--- src/rtl/bitmap_pkg.sv ---
// Shared constants and types for the bitmap RAM arbiter.
package bitmap_pkg;
    localparam int ADDR_W         = 14;
    localparam int DATA_W         = 8;
    localparam int PAGE_SIZE      = 8000;
    localparam int BYTES_PER_LINE = 40;

    typedef enum logic [1:0] {OWN_NONE, OWN_VID, OWN_HOST} owner_t;
    typedef enum logic {RUN, PEND} swap_state_t;
endpackage

--- src/rtl/bitmap_arbiter_if.sv ---
// Host drawing port: valid/ready request channel plus read-return and error pulses.
interface bitmap_arbiter_if #(
    parameter int ADDR_W = bitmap_pkg::ADDR_W,
    parameter int DATA_W = bitmap_pkg::DATA_W
) ();
    logic              valid;
    logic              ready;
    logic              we;
    logic [ADDR_W-1:0] addr;
    logic [DATA_W-1:0] wdata;
    logic [DATA_W-1:0] rdata;
    logic              rvalid;
    logic              err;

    modport master (output valid, we, addr, wdata, input ready, rdata, rvalid, err);
    modport slave  (input valid, we, addr, wdata, output ready, rdata, rvalid, err);
endinterface

--- src/rtl/bitmap_arbiter_page_swap.sv ---
// Display/draw page exchange, deferred to frame_start so scanout never tears.
module page_swap (
    input  logic clk,
    input  logic rst_n,
    input  logic swap_req_i,
    input  logic frame_start_i,
    output logic swap_done_o,
    output logic display_page_o
);
    import bitmap_pkg::*;

    swap_state_t state_q, state_d;
    logic        page_q, page_d;
    logic        done_q, done_d;

    always_ff @(posedge clk or negedge rst_n) begin
        if (!rst_n) begin
            state_q <= RUN;
            page_q  <= 1'b0;
            done_q  <= 1'b0;
        end else begin
            state_q <= state_d;
            page_q  <= page_d;
            done_q  <= done_d;
        end
    end

    always_comb begin
        state_d = state_q;
        page_d  = page_q;
        done_d  = 1'b0;
        unique case (state_q)
            RUN: begin
                // A request coinciding with the frame boundary is served immediately.
                if (swap_req_i && frame_start_i) begin
                    page_d = ~page_q;
                    done_d = 1'b1;
                end else if (swap_req_i) begin
                    state_d = PEND;
                end
            end
            PEND: begin
                if (frame_start_i) begin
                    page_d  = ~page_q;
                    done_d  = 1'b1;
                    state_d = RUN;
                end
            end
            default: state_d = RUN;
        endcase
    end

    assign swap_done_o    = done_q;
    assign display_page_o = page_q;
endmodule

--- src/rtl/bitmap_arbiter.sv ---
// Shares the bitmap RAM between scanout fetches (priority) and the host port,
// mapping page-relative offsets onto the display or draw page.
module bitmap_arbiter #(
    parameter int ADDR_W    = bitmap_pkg::ADDR_W,
    parameter int DATA_W    = bitmap_pkg::DATA_W,
    parameter int PAGE_SIZE = bitmap_pkg::PAGE_SIZE
) (
    input  logic              clk,
    input  logic              rst_n,
    input  logic              vid_req_i,
    input  logic [ADDR_W-1:0] vid_addr_i,
    output logic [DATA_W-1:0] vid_data_o,
    output logic              vid_valid_o,
    bitmap_arbiter_if.slave   host,
    input  logic              swap_req_i,
    input  logic              frame_start_i,
    output logic              swap_done_o,
    output logic              display_page_o,
    output logic [ADDR_W-1:0] ram_addr_o,
    output logic              ram_we_o,
    output logic [DATA_W-1:0] ram_din_o,
    input  logic [DATA_W-1:0] ram_dout_i
);
    import bitmap_pkg::*;

    localparam logic [ADDR_W-1:0] PAGE_BASE = ADDR_W'(PAGE_SIZE);

    logic              vid_gnt, host_rdy, host_gnt, host_oob;
    logic [ADDR_W-1:0] vid_phys, host_phys;
    logic [ADDR_W-1:0] ram_addr_q, ram_addr_d;
    owner_t            own_d;
    owner_t            own_q [2];
    logic              err_q;
    logic [DATA_W-1:0] vid_data_q, host_rdata_q;

    page_swap u_page_swap (
        .clk           (clk),
        .rst_n         (rst_n),
        .swap_req_i    (swap_req_i),
        .frame_start_i (frame_start_i),
        .swap_done_o   (swap_done_o),
        .display_page_o(display_page_o)
    );

    // Grants are gated by reset so every output reads 0 while rst_n is low.
    always_comb begin
        vid_gnt   = rst_n & vid_req_i;
        host_rdy  = rst_n & ~vid_req_i;
        host_gnt  = host_rdy & host.valid;
        host_oob  = host.addr >= PAGE_BASE;
        vid_phys  = vid_addr_i + (display_page_o ? PAGE_BASE : '0);
        host_phys = host.addr + (display_page_o ? '0 : PAGE_BASE);

        ram_addr_d = ram_addr_q;
        own_d      = OWN_NONE;
        if (vid_gnt) begin
            ram_addr_d = vid_phys;
            own_d      = OWN_VID;
        end else if (host_gnt) begin
            ram_addr_d = host_phys;
            if (!host.we) own_d = OWN_HOST;
        end
    end

    assign ram_addr_o = ram_addr_d;
    assign ram_we_o   = host_gnt & host.we & ~host_oob;
    assign ram_din_o  = (host_gnt & host.we) ? host.wdata : '0;

    always_ff @(posedge clk or negedge rst_n) begin
        if (!rst_n) begin
            ram_addr_q   <= '0;
            own_q[0]     <= OWN_NONE;
            own_q[1]     <= OWN_NONE;
            err_q        <= 1'b0;
            vid_data_q   <= '0;
            host_rdata_q <= '0;
        end else begin
            ram_addr_q <= ram_addr_d;
            own_q[0]   <= own_d;
            own_q[1]   <= own_q[0];
            err_q      <= host_gnt & host_oob;
            if (own_q[0] == OWN_VID) vid_data_q <= ram_dout_i;
            // err_q is still aligned with the stage-0 tag, so it flags an out-of-range read.
            if (own_q[0] == OWN_HOST) host_rdata_q <= err_q ? '0 : ram_dout_i;
        end
    end

    assign vid_data_o  = vid_data_q;
    assign vid_valid_o = own_q[1] == OWN_VID;
    assign host.ready  = host_rdy;
    assign host.rdata  = host_rdata_q;
    assign host.rvalid = own_q[1] == OWN_HOST;
    assign host.err    = err_q;
endmodule

--- src/flat_wrapper.sv ---
// flat-port wrapper written by rule: the top's interface ports become plain ports
module bitmap_arbiter_flat import bitmap_pkg::*;
#(
    parameter int ADDR_W    = bitmap_pkg::ADDR_W,
    parameter int DATA_W    = bitmap_pkg::DATA_W,
    parameter int PAGE_SIZE = bitmap_pkg::PAGE_SIZE
)
  (clk, rst_n, vid_req_i, vid_addr_i, vid_data_o, vid_valid_o, swap_req_i, frame_start_i, swap_done_o, display_page_o, ram_addr_o, ram_we_o, ram_din_o, ram_dout_i, host_valid, host_we, host_addr, host_wdata, host_ready, host_rdata, host_rvalid, host_err);
  bitmap_arbiter_if #(.ADDR_W(ADDR_W), .DATA_W(DATA_W)) host_i ();
  input  logic clk;
  input  logic rst_n;
  input  logic vid_req_i;
  input  logic [ADDR_W-1:0] vid_addr_i;
  output logic [DATA_W-1:0] vid_data_o;
  output logic vid_valid_o;
  input  logic swap_req_i;
  input  logic frame_start_i;
  output logic swap_done_o;
  output logic display_page_o;
  output logic [ADDR_W-1:0] ram_addr_o;
  output logic ram_we_o;
  output logic [DATA_W-1:0] ram_din_o;
  input  logic [DATA_W-1:0] ram_dout_i;
  input wire logic [$bits(host_i.valid)-1:0] host_valid;
  input wire logic [$bits(host_i.we)-1:0] host_we;
  input wire logic [$bits(host_i.addr)-1:0] host_addr;
  input wire logic [$bits(host_i.wdata)-1:0] host_wdata;
  output wire logic [$bits(host_i.ready)-1:0] host_ready;
  output wire logic [$bits(host_i.rdata)-1:0] host_rdata;
  output wire logic [$bits(host_i.rvalid)-1:0] host_rvalid;
  output wire logic [$bits(host_i.err)-1:0] host_err;
  assign host_i.valid = host_valid;
  assign host_i.we = host_we;
  assign host_i.addr = host_addr;
  assign host_i.wdata = host_wdata;
  assign host_ready = host_i.ready;
  assign host_rdata = host_i.rdata;
  assign host_rvalid = host_i.rvalid;
  assign host_err = host_i.err;
  bitmap_arbiter #(.ADDR_W(ADDR_W), .DATA_W(DATA_W), .PAGE_SIZE(PAGE_SIZE)) u_core (.clk(clk), .rst_n(rst_n), .vid_req_i(vid_req_i), .vid_addr_i(vid_addr_i), .vid_data_o(vid_data_o), .vid_valid_o(vid_valid_o), .host(host_i), .swap_req_i(swap_req_i), .frame_start_i(frame_start_i), .swap_done_o(swap_done_o), .display_page_o(display_page_o), .ram_addr_o(ram_addr_o), .ram_we_o(ram_we_o), .ram_din_o(ram_din_o), .ram_dout_i(ram_dout_i));
endmodule
--- config.mk ---
export PLATFORM = ihp-sg13g2
export DESIGN_NAME = bitmap_arbiter_flat
export DESIGN_NICKNAME = d
export VERILOG_FILES = /design/src/rtl/bitmap_pkg.sv /design/src/rtl/bitmap_arbiter_if.sv /design/src/rtl/bitmap_arbiter_page_swap.sv /design/src/rtl/bitmap_arbiter.sv /design/src/flat_wrapper.sv
export SDC_FILE = /design/constraint.sdc
export NUM_CORES = 1
export LEC_CHECK = 0
export BUFFER_PORTS_ARGS = -buffer_cell sg13g2_buf_2
export CORE_UTILIZATION = 49
export CTS_CLUSTER_DIAMETER = 120
export CTS_CLUSTER_SIZE = 8
export DETAILED_ROUTE_END_ITERATION = 10
export GPL_ROUTABILITY_DRIVEN = 1
export PLACE_DENSITY_LB_ADDON = 0.12
export SYNTH_ARGS = -nofsm -noshare
export SYNTH_HDL_FRONTEND = slang
export SYNTH_SLANG_ARGS = --single-unit
--- constraint.sdc ---
create_clock -name clk -period 1.1 [get_ports clk]
set_input_delay 0.22 -clock clk [delete_from_list [all_inputs] [get_ports clk]]
set_output_delay 0.22 -clock clk [all_outputs]
set_load 0.005 [all_outputs]
======== After elaboration in Yosys (flattened, before gate mapping) ========
Cells that the tools add are included.
cells by class
  add/sub/neg operators ................... 2
  $mul .................................... 0
  div/mod/pow operators ................... 0
  order comparisons ....................... 1
  equality and inequality tests ........... 6
  shifts and indexed selects .............. 0
  mux-type cells .......................... 19
  bitwise gates (word level) .............. 10
  reductions and logical operators ........ 2
operator list
  operator                                                                 number
  14-bit adder                                                             2
  14-bit 2-to-1 mux                                                        2
  13-bit 2-to-1 mux                                                        2
  8-bit 2-to-1 mux                                                         2
  14-bit by 13-bit >= comparator with 1-bit output, second input constant  1
  1-bit 2-to-1 mux                                                         7
  1-bit AND                                                                6
  2-bit 2-to-1 mux                                                         3
  1-bit one-hot mux with 2 select lines                                    3
  2-bit by 1-bit == test with 1-bit output, second input constant          2
  2-bit == test, second input constant                                     2
  2-bit inequality test, second input constant                             2
  1-bit inverter                                                           4
  2-bit AND reduction                                                      1
  1-bit logical AND                                                        1
storage, ports and cells
  register bits after elaboration ......... 38
  latch bits .............................. 0
  RAM bits ................................ 0
  ROM bits ................................ 0
  bits of input ports ..................... 51
  output and inout bits ................... 45
  word-level logic and storage cells ...... 49
  memories ................................ 0

======== Logic depth before layout (Yosys ltp) ========
Gate-level depths: netlist (run 1).
  depth in word-level cells ............... 5
  mapped depth ............................ 6
  mapped depth without buffers ............ 5

======== By module ========
A second synthesis (run 1) with hierarchy kept.
unflattened totals
  cells, all modules ...................... 196
  area, all modules ....................... 3599.7 um2
modules (own cells, without submodules)
  module          instances  cells an instance  area each (um2)  sequential area each (um2)
  bitmap_arbiter  1          188                3409.2           1714.6
  page_swap       1          8                  190.5            147.0

======== Least setup slack after synthesis (run 1) ========
No wires, ideal clock.
  path type ............................... input port to output port
  from .................................... input port vid_req_i
  to ...................................... output port ram_addr_o[11]
  arrival ................................. 0.780 ns
  required time ........................... 0.880 ns
  path slack .............................. 0.100 ns
  stages on the path ...................... 5
  buffers on the path ..................... 2
  cells stage by stage .................... nand3b_1 > buf_4 > buf_16 > a221oi_1 > mux2_1
on the way
  longest elaborated chain between the ends .. 5
  elaborated cells on any way between the ends .. 6
  those cells by class .................... mux (2); bitwise (4)
RTL lines
  element              line                  RTL
  start, declared      flat_wrapper.sv:12    input logic vid_req_i;
  1-bit inverter       bitmap_arbiter.sv:48  host_rdy = rst_n & ~vid_req_i;
  1-bit AND            bitmap_arbiter.sv:48
  1-bit AND            bitmap_arbiter.sv:49  host_gnt = host_rdy & host.valid;
  14-bit 2-to-1 mux    bitmap_arbiter.sv:59  end else if (host_gnt) begin
  14-bit 2-to-1 mux *  bitmap_arbiter.sv:56  if (vid_gnt) begin
  end, declared        flat_wrapper.sv:20    output logic [ADDR_W-1:0] ram_addr_o;
Mark *: on every way between the ends. The rest lies on a longest branch, timed or not.

======== Final worst setup path (run 1) ========
  from .................................... register u_core.u_page_swap.page_q, in the netlist u_core.u_page_swap.display_page_o
  to ...................................... output port ram_addr_o[8]
on the way
  longest elaborated chain between the ends .. 4
  elaborated cells on any way between the ends .. 6
  those cells by class .................... add/sub (2); mux (4)
RTL lines
  element                 line                            RTL
  start, declared         bitmap_arbiter_page_swap.sv:13  logic page_q, page_d;
  start signal, assigned  bitmap_arbiter_page_swap.sv:23  page_q <= page_d;
  13-bit 2-to-1 mux       bitmap_arbiter.sv:52            host_phys = host.addr + (display_page_o ? '0 : PAGE_BASE);
  14-bit adder            bitmap_arbiter.sv:52
  14-bit 2-to-1 mux       bitmap_arbiter.sv:59
  14-bit 2-to-1 mux *     bitmap_arbiter.sv:56
Marks and branches as above.

==> results of run 1 <==
## per-layer routing
metal,up-vias,GRT usage,wire length (um)
Metal2,836,0.2052,5202
Metal4,0,0.003231,133
Metal3,20,0.1262,3435
Metal1,1056,-,-
Metal5,-,0,0
## cells in the mapped netlist
cell | number | area share
or2_1 | 3 | 0.0074
nor3_1 | 4 | 0.0099
and2_1 | 9 | 0.022
buf_2 | 3 | 0.0074
buf_1 | 2 | 0.0040
nor2b_1 | 5 | 0.012
nor2_2 | 1 | 0.0030
dfrbpq_1 | 38 | 0.51
nor4_2 | 1 | 0.0059
o21ai_1 | 14 | 0.035
a21oi_1 | 7 | 0.017
a221oi_1 | 4 | 0.016
nand4_1 | 2 | 0.0059
or2_2 | 1 | 0.0030
buf_16 | 1 | 0.012
buf_4 | 1 | 0.0040
nand3_1 | 6 | 0.015
and3_1 | 4 | 0.014
mux2_2 | 4 | 0.022
nand2_1 | 15 | 0.030
inv_1 | 8 | 0.012
a21o_1 | 4 | 0.014
a22oi_1 | 3 | 0.0089
buf_8 | 1 | 0.0064
nand3b_1 | 2 | 0.0069
or3_1 | 2 | 0.0069
nand2b_1 | 11 | 0.027
xor2_1 | 3 | 0.012
nor2_1 | 14 | 0.028
xnor2_1 | 5 | 0.020
or4_1 | 1 | 0.0040
mux2_1 | 19 | 0.094
nand2_2 | 1 | 0.0030
nor4_1 | 1 | 0.0030
## cells by family (layout without fill, tap and decap cells)
family                    after synthesis  count (layout)  synth area share
and+or+nand+nor                        83              83            0.2071
xor gates and xnor gates                8               8           0.03172
muxes                                  23              23            0.1160
DFF                                    38              38            0.5084
buffers and inverters                  16             183           0.04609
AOI/OAI and AO/OA                      32              32           0.09066
## per-stage QoR
step / power (uW) / setup TNS (ns) / hold WS, ns / utilization
floorplan: 2658 / 0 / 0.2007 / -
finish: 3859 / -2.270 / 0.1170 / 0.7377
detailed placement: 3123 / -2.340 / 0.2087 / 0.6790
global placement: 3097 / -1.811 / 0.2054 / 0.6790
global route: 4046 / -3.705 / 0.09863 / 0.7377
CTS: 3796 / -2.052 / 0.1072 / 0.7257
## worst max path at each step
stage               slack [ns]  depth (start not counted)                                           from        endpoint
global placement         -0.09                          7                                      vid_req_i   ram_addr_o[2]
floorplan                 0.10                          5                                      vid_req_i  ram_addr_o[11]
global route             -0.29                          7  u_core.u_page_swap.display_page_o$_DFFE_PN0P_   ram_addr_o[7]
detailed placement       -0.12                          8                                      vid_req_i  ram_addr_o[10]
CTS                      -0.19                          5  u_core.u_page_swap.display_page_o$_DFFE_PN0P_   ram_addr_o[9]
finish                   -0.21                          6  u_core.u_page_swap.display_page_o$_DFFE_PN0P_   ram_addr_o[8]
## critical path, cell delays in order (launching register included)
cell and delay [ns]:
dfrbpq_2 0.21, a21o_2 0.17, buf_2 0.09, xnor2_1 0.09, o21ai_1 0.12, o21ai_1 0.10
buf_2 0.10
## state kept, by name, indices dropped and copies added, names as in the netlist
signal	cells
u_core.host.err	1
u_core.host.rdata	8
u_core.own_q	4
u_core.ram_addr_q	14
u_core.u_page_swap.display_page_o	1
u_core.u_page_swap.state_q	1
u_core.vid_data_o	8
u_core.u_page_swap.swap_done_o	1
## power breakdown
group | internal [uW] | switching [uW]
combinational | 573 | 418
sequential | 2190 | 74.5
clock | 305 | 302
total | 3060 | 795
## area by class of cell
| class | count | area (um^2) | area share |
|---|---|---|---|
| Clock buffer | 9 | 130.6 | 0.02478 |
| Sequential cell | 38 | 1863 | 0.3535 |
| Inverter | 8 | 45.36 | 0.008606 |
| Clock inverter | 2 | 10.89 | 0.002065 |
| Timing Repair Buffer | 164 | 1560 | 0.2960 |
| Multi-Input combinational cell | 146 | 1660 | 0.3150 |
## what timing repair did
item                       CTS  global route
pin swaps                   17             9
setup endpoints to repair   23            23
setup buffers                9             5
resized for setup           17            10
gates cloned                 0             0
==> flow_metrics.py, run 1 <==
metrics = {
    "status": {
        "status": "finished with violations",
        "failed_checks": "negative setup slack",
    },
    "synthesis": {
        "ys_seq_area_frac": 0.5084,
        "yosys_warnings": 1,
        "synth_cells": 200,
        "ys_seq_elements": 38,
        "syn_area_mm2": 0.003661,
        "syn_nets": 251,
        "netlist-cell-type-count": 34,
        "syn_avg_cell_area_um2": 18.31,
    },
    "layout": {
        "fill_cells": 326,
        "final_cells": 367,
        "final_common_cell": "buf_2",
        "area_delta_synth_final_pct": 43.95,
        "num-nets-final": 418,
        "design_area_mm2": 0.005271,
        "final_cell_mix": "buf_2, buf_1, dfrbpq_1, mux2_1",
        "drive_gt1_frac": 0.3678,
        "diodes": 0,
    },
    "floorplan": {
        "die_y_um": 121.4,
        "core_area_mm2": 0.007145,
        "start_util": 0.5124,
        "rows": 22,
        "die_w_um": 121.4,
        "taps": 0,
        "ios": 96,
        "dieArea_mm2": 0.01475,
    },
    "place": {
        "dp_cells": 342,
        "dp_slack_ns": -0.1218,
        "place_hpwl_mm": 7.049,
        "place.gp.congestion": 0.5286,
        "place_area_mm2": 0.004852,
        "numPortBuffers": 95,
    },
    "setup_path": {
        "path_max_fanout": 5,
        "ff2ff_path_depth": 6,
        "r2r_start": "u_core.u_page_swap.display_page_o$_DFFE_PN0P_",
        "r2r_end": "u_core.ram_addr_q[8]$_DFF_PN0_",
        "path_class": "register to primary output",
        "crit_required_ns": 0.88,
        "start_kind": "register",
        "cp.arrival_ns": 1.09,
        "rrSetupSlack_ns": 0.14,
        "end_kind": "primary output",
    },
    "worst_hold_path": {
        "min_from": "host_we",
        "whs_path_depth": 2,
        "whs_endpoint": "u_core.own_q[3]$_DFF_PN0_",
        "hold_class": "input port to register",
    },
    "clock_tree": {
        "clk_pin_slew_ns": 0.04,
        "cts_buffers": 9,
        "cts_max_level": 3,
        "cts_root_buf": "buf_4",
        "cts_tree": "built",
        "clk_latency_ns": 0.22,
        "cts.sinks": 38,
        "cts_hold_buf": 0,
        "clockBufferDepth": 2,
    },
    "timing": {
        "fmax_mhz": 762.8,
        "finalCritPeriodShare": 1.192,
        "worstMarginPinSlew_ns": 0.2936,
        "slew_headroom": 0.8829,
        "drv_fanout": 0,
        "clock_skew_ns": 0.003685,
        "hold_viol": 0,
        "setup_ws_ns": -0.2110,
        "setup_viol": 23,
        "final_max_slew_viol_count": 0,
        "rsz0062_at_grt": "yes",
        "period_minus_slack_ns": 1.311,
    },
    "global_route": {
        "grt_pass1_vias": 2034,
        "antenna_found_initial": 0,
        "grt_max_degree": 9,
        "grt-ovfl-total": 0,
        "grt_pass1_wl_mm": 12.92,
        "grt_usage": 0.08124,
    },
    "detailed_routing": {
        "wl_per_cell_um": 23.90,
        "drt-vias-per-instance": 5.210,
        "firstDrtPassIters": 4,
        "ant_nets": 0,
        "wirelength_mm": 8.771,
        "dr.first_iter.drc_count": 75,
        "vias": 1912,
        "drc": 0,
    },
    "job": {
        "cap_viol_max_count": 0,
    },
    "power_and_ir_drop": {
        "p_leak_uw": 0.1576,
        "vdd_ir_drop_max_mv": 6.274,
        "power_density_mw_per_mm2": 732.1,
    },
}
Note: power is estimated with default switching activity, not from simulation.
==> run 2, diff against run 1 <==
--- a/config.mk
+++ b/config.mk
@@ -5,8 +5,8 @@
 export SDC_FILE = /design/constraint.sdc
 export NUM_CORES = 1
 export LEC_CHECK = 0
-export BUFFER_PORTS_ARGS = -buffer_cell sg13g2_buf_2
-export CORE_UTILIZATION = 49
+export BUFFER_PORTS_ARGS = -buffer_cell sg13g2_buf_4
+export CORE_UTILIZATION = 45
 export CTS_CLUSTER_DIAMETER = 120
 export CTS_CLUSTER_SIZE = 8
 export DETAILED_ROUTE_END_ITERATION = 10
==> flow_metrics.py, run 2 (synthesis gave the netlist of run 1 again) <==
metrics = {
    "status": {
        "status": "finished with violations",
        "failed_checks": "negative setup slack",
    },
    "clock_tree": {
        "cts_root_buf": "buf_4",
        "cts_tree": "built",
        "cts_buffers": 9,
        "clockBufferDepth": 2,
        "cts_max_level": 3,
        "clk_pin_slew_ns": 0.04,
        "clk_latency_ns": 0.22,
        "cts.sinks": 38,
    },
    "detailed_routing": {
        "dr.first_iter.drc_count": 120,
        "ant_nets": 0,
        "wirelength_mm": 9.207,
        "drt-vias-per-instance": 5.315,
        "firstDrtPassIters": 4,
        "wl_per_cell_um": 25.22,
        "vias": 1940,
        "drc": 0,
    },
    "timing": {
        "fmax_mhz": 766.0,
        "drv_fanout": 0,
        "period_minus_slack_ns": 1.305,
        "clock_skew_ns": 0.006242,
        "hold_slack_ns": 0.1302,
        "setup_viol": 23,
        "worstMarginPinSlew_ns": 0.3230,
        "hold_viol": 0,
        "slew_headroom": 0.8712,
        "setup_ws_ns": -0.2055,
        "final_max_slew_viol_count": 0,
        "rsz0062_at_grt": "yes",
        "finalCritPeriodShare": 1.187,
    },
    "setup_path": {
        "path_max_fanout": 5,
        "path_class": "register to primary output",
        "slowest_stage": "dfrbpq_2",
        "crit_chain": "a21o_2 -> o21ai_1 -> a21oi_1 -> or4_1 -> buf_4",
        "crit_required_ns": 0.88,
        "start_kind": "register",
        "end_kind": "primary output",
        "cpPeakStageDelay_ns": 0.22,
        "cp.arrival_ns": 1.09,
    },
    "layout": {
        "drive_gt1_frac": 0.3808,
        "final_cell_mix": "buf_4, buf_1, dfrbpq_1, mux2_1",
        "final_cells": 365,
        "final_common_cell": "buf_4",
        "num-nets-final": 416,
        "area_delta_synth_final_pct": 58.67,
        "regMostFlops": "u_core.ram_addr_q",
        "design_area_mm2": 0.005810,
        "largest_register_ffs": 14,
        "final_util": 0.7445,
        "diodes": 0,
    },
    "place": {
        "dp_cells": 339,
        "place.gp.congestion": 0.5800,
        "numPortBuffers": 95,
        "place_hpwl_mm": 7.303,
        "place_area_mm2": 0.005347,
    },
    "floorplan": {
        "dieArea_mm2": 0.01568,
        "core_area_mm2": 0.007804,
        "die_y_um": 125.2,
        "ios": 96,
        "start_util": 0.4692,
        "taps": 0,
        "die_w_um": 125.2,
        "rows": 23,
    },
    "power_and_ir_drop": {
        "power.share.clock": 0.150,
        "p_leak_uw": 0.1779,
        "switchingPower_uw": 838.6,
        "vdd_ir_drop_max_mv": 6.879,
        "power_density_mw_per_mm2": 707.6,
        "p_sw_frac": 0.2040,
        "p_total_uw": 4111,
        "power.internal_uw": 3272,
        "p_comb_frac": 0.298,
        "power_frac_seq": 0.552,
    },
    "global_route": {
        "antenna_found_initial": 0,
        "grt-ovfl-total": 0,
        "grt_pass1_vias": 2037,
        "grt_pass1_wl_mm": 14.03,
        "grt_usage": 0.08195,
        "grt_max_degree": 9,
    },
    "worst_hold_path": {
        "hold_class": "input port to register",
    },
    "job": {
        "cap_viol_max_count": 0,
    },
}
run 2: cell types whose count changed in the layout (fill, tap and decap cells not counted), sizes merged:
| cell | change |
|---|---|
| buf | -2 |
run 2: final timing paths:
kind                                                                    start                          endpoint  slack (ns)  cells past startpoint
worst max-delay path            u_core.u_page_swap.display_page_o$_DFFE_PN0P_                     ram_addr_o[9]       -0.21                      5
worst min-delay path                                                  host_we         u_core.own_q[3]$_DFF_PN0_        0.13                      2
worst max register to register  u_core.u_page_swap.display_page_o$_DFFE_PN0P_   u_core.ram_addr_q[13]$_DFF_PN0_        0.20                      5
worst min register to register                      u_core.own_q[2]$_DFF_PN0_         u_core.own_q[0]$_DFF_PN0_        0.22                      0
max in group asynchronous                                               rst_n  u_core.host.rdata[3]$_DFFE_PN0P_        0.18                      5
min in group asynchronous                                               rst_n    u_core.ram_addr_q[9]$_DFF_PN0_        0.37                      3
run 2: cell type report:
type | count | area, um^2
inverter | 8 | 43.55
clock buffer | 9 | 130.6
sequential | 38 | 1863
multi-input combinational | 146 | 1671
timing repair buffer | 162 | 2090
clock inverter | 2 | 10.89
fill | 356 | 1994
run 2: critical path: cells and delay by family, from the launching register on:
kind	cells	cell delay, ns
AO/OA/AOI/OAI	3	0.38
buffers and inverters	1	0.09
flip-flops	1	0.22
AND/OR/NAND/NOR	1	0.19
run 2: what timing repair did:
item                       in CTS  in global routing
pin swaps                      15                  7
hold buffers                    0                  0
setup buffers                  10                  5
resized for setup              17                 12
setup endpoints to repair      23                 23
run 2: power by group through the flow:
stage / logic (uW) / registers (uW) / clock network, uW
final: 1230 / 2270 / 616
after global routing: 1330 / 2290 / 693
after CTS: 1180 / 2270 / 635
after detailed placement: 1000 / 2280 / 0
after global placement: 981 / 2280 / 0
after floorplan: 392 / 2270 / 0
run 2: stage by stage:
stage	setup TNS [ns]	setup WS, ns
2_1_floorplan	0	0.1004
3_3_place_gp	-2.348	-0.1118
3_5_place_dp	-2.965	-0.1381
4_1_cts	-2.570	-0.1917
5_1_grt	-3.904	-0.2774
6_report	-2.676	-0.2055
run 2: routing by layer:
metal | track usage | part of all wire | wire length, um | up-vias
Metal5 | 0 | 0 | 0 | -
Metal4 | 0 | 0.025 | 232 | 0
Metal3 | 0.1289 | 0.45 | 4105 | 39
Metal2 | 0.2088 | 0.53 | 4869 | 848
Metal1 | - | - | - | 1053
==> run 3, diff against run 2 <==
--- a/config.mk
+++ b/config.mk
@@ -14,4 +14,5 @@
 export PLACE_DENSITY_LB_ADDON = 0.12
 export SYNTH_ARGS = -nofsm -noshare
 export SYNTH_HDL_FRONTEND = slang
+export SYNTH_HIERARCHICAL = 1
 export SYNTH_SLANG_ARGS = --single-unit
==> flow_metrics.py, run 3 <==
metrics = {
    "synthesis": {
        "synth_ff_type": "dfrbpq_1",
        "yosys_warnings": 5,
        "syn_avg_cell_area_um2": 18.37,
        "ys_seq_area_frac": 0.5171,
        "ys_seq_elements": 38,
        "yosysTopAreaCell": "dfrbpq_1",
        "syn_area_mm2": 0.003600,
        "yosys.cell_count.top_type": "dfrbpq_1",
        "ys_top_cells_by_count": "dfrbpq_1, mux2_1, o21ai_1, nand2b_1, nand2_1",
        "synthTopCellsByArea": "dfrbpq_1, mux2_1, o21ai_1",
        "yosys.area.top_type_share": 0.5171,
        "netlist-cell-type-count": 28,
        "syn_nets": 247,
        "synth_cells": 196,
    },
    "layout": {
        "final_cell_mix": "buf_4, buf_1, dfrbpq_1, mux2_1, o21ai_1",
        "multi_input_area_mm2": 0.001589,
        "ff_latch_area_mm2": 0.001863,
        "diodes": 0,
        "drive_gt1_frac": 0.3490,
        "largest_register_ffs": 14,
        "area_delta_synth_final_pct": 58.17,
        "fill_cells": 346,
        "final_common_cell": "buf_4",
        "regMostFlops": "u_core/ram_addr_q",
        "final_util": 0.7375,
        "design_area_mm2": 0.005694,
        "num-nets-final": 412,
    },
    "timing": {
        "setup_ws_ns": -0.2811,
        "period_minus_slack_ns": 1.381,
        "finalCritPeriodShare": 1.256,
        "slew_headroom": 0.9133,
        "hold_viol": 0,
        "worstMarginPinSlew_ns": 0.2175,
        "drv_fanout": 0,
        "clock_skew_ns": 0.003591,
        "final_max_slew_viol_count": 0,
        "setup_viol": 23,
        "rsz0062_at_grt": "yes",
        "fmax_mhz": 724.0,
    },
    "global_route": {
        "grt_usage": 0.07997,
        "grt_max_degree": 9,
        "grt_pass1_vias": 2113,
        "grt_pass1_wl_mm": 13.62,
        "antenna_found_initial": 0,
        "grt-ovfl-total": 0,
    },
    "clock_tree": {
        "cts_tree": "built",
        "cts_root_buf": "buf_4",
        "cts_buffers": 9,
        "cts_hold_buf": 0,
        "cts_max_level": 3,
        "clockBufferDepth": 2,
        "cts.sinks": 38,
        "clk_pin_slew_ns": 0.04,
        "clk_latency_ns": 0.23,
    },
    "power_and_ir_drop": {
        "vdd_ir_drop_max_mv": 3.745,
        "p_leak_uw": 0.1804,
        "power_density_mw_per_mm2": 686.4,
    },
    "setup_path": {
        "crit_path_start": "u_core/u_page_swap/display_page_o$_DFFE_PN0P_",
        "cp.arrival_ns": 1.16,
        "path_class": "register to primary output",
        "start_kind": "register",
        "path_max_fanout": 8,
        "r2r_start": "u_core/u_page_swap/display_page_o$_DFFE_PN0P_",
        "end_kind": "primary output",
        "crit_required_ns": 0.88,
    },
    "detailed_routing": {
        "vias": 1937,
        "firstDrtPassIters": 4,
        "ant_nets": 0,
        "dr.first_iter.drc_count": 89,
        "metal2_length_mm": 4.626,
        "drt-vias-per-instance": 5.366,
        "wl_metal3_mm": 4.050,
        "drc": 0,
        "wirelength_mm": 8.788,
        "wl_per_cell_um": 24.34,
        "wl_metal4_um": 110,
    },
    "floorplan": {
        "start_util": 0.4663,
        "dieArea_mm2": 0.01549,
        "ios": 96,
        "die_w_um": 124.4,
        "taps": 0,
        "core_area_mm2": 0.007720,
        "rows": 23,
        "die_y_um": 124.4,
    },
    "place": {
        "place_area_mm2": 0.005276,
        "numPortBuffers": 95,
        "place_hpwl_mm": 7.008,
        "place.gp.congestion": 0.5797,
    },
    "job": {
        "cap_viol_max_count": 0,
    },
    "status": {
        "status": "finished with violations",
        "failed_checks": "negative setup slack",
    },
    "worst_hold_path": {
        "hold_class": "input port to register",
        "min_from": "host_we",
    },
}
run 3: worst paths after layout:
kind                       depth (start not counted)                          endpoint  slack, ns
setup / recovery                                   6                    ram_addr_o[13]      -0.28
hold / removal                                     2         u_core/own_q[3]$_DFF_PN0_       0.12
setup reg to reg                                   6   u_core/ram_addr_q[13]$_DFF_PN0_       0.06
hold reg to reg                                    0         u_core/own_q[1]$_DFF_PN0_       0.22
max in group asynchronous                          4  u_core/vid_data_o[0]$_DFFE_PN0P_       0.24
min in group asynchronous                          2    u_core/ram_addr_q[6]$_DFF_PN0_       0.21
run 3: worst max-delay path, cell delays in order (launching register included):
cell	delay, ns
dfrbpq_2	0.20
buf_2	0.12
and2_1	0.09
mux2_1	0.13
a221oi_1	0.16
o21ai_1	0.12
buf_4	0.10
run 3: area by class of cell:
cell class / count / area share
Timing Repair Buffer: 164 / 0.3620
Sequential cell: 38 / 0.3273
Multi-Input combinational cell: 141 / 0.2792
Clock buffer: 9 / 0.02294
Inverter: 7 / 0.006692
Clock inverter: 2 / 0.001912
run 3: layer usage:
| layer | part of all wire | up-vias | GRT usage |
|---|---|---|---|
| Metal3 | 0.46 | 24 | 0.1265 |
| Metal2 | 0.53 | 884 | 0.2030 |
| Metal4 | 0.013 | 0 | 0 |
| Metal5 | 0 | - | 0 |
| Metal1 | - | 1029 | - |
run 3: kinds of logic (layout without fill, tap and decap cells):
logic type,after synthesis,after routing,share of synthesized area
AOI/OAI and AO/OA,35,35,0.09928
xor gates and xnor gates,9,9,0.03629
buffers and inverters,17,182,0.05141
DFF,38,38,0.5171
muxes,23,23,0.1159
and+or+nand+nor,74,74,0.1799
run 3: metrics by stage:
stage               instances  setup WS, ns  TNS, ns  power (uW)  hold slack [ns]
floorplan                 196       0.08520        0        2648           0.2007
global placement          334       -0.1294   -2.240        3205           0.2064
detailed placement        334       -0.2104   -2.964        3230           0.2075
CTS                       358       -0.2394   -2.310        3895           0.1119
global route              361       -0.3780   -4.131        4090           0.1052
finish                    361       -0.2811   -2.712        3908           0.1187
run 3: what timing repair did:
item	CTS	global route
resized for setup	13	6
endpoints found under the setup margin	23	24
pin swaps	13	6
setup buffers	13	5
run 3: power by group:
part	switching [uW]	internal (uW)
logic	403	635
registers	75.5	2170
clock network	316	305
total	794	3110
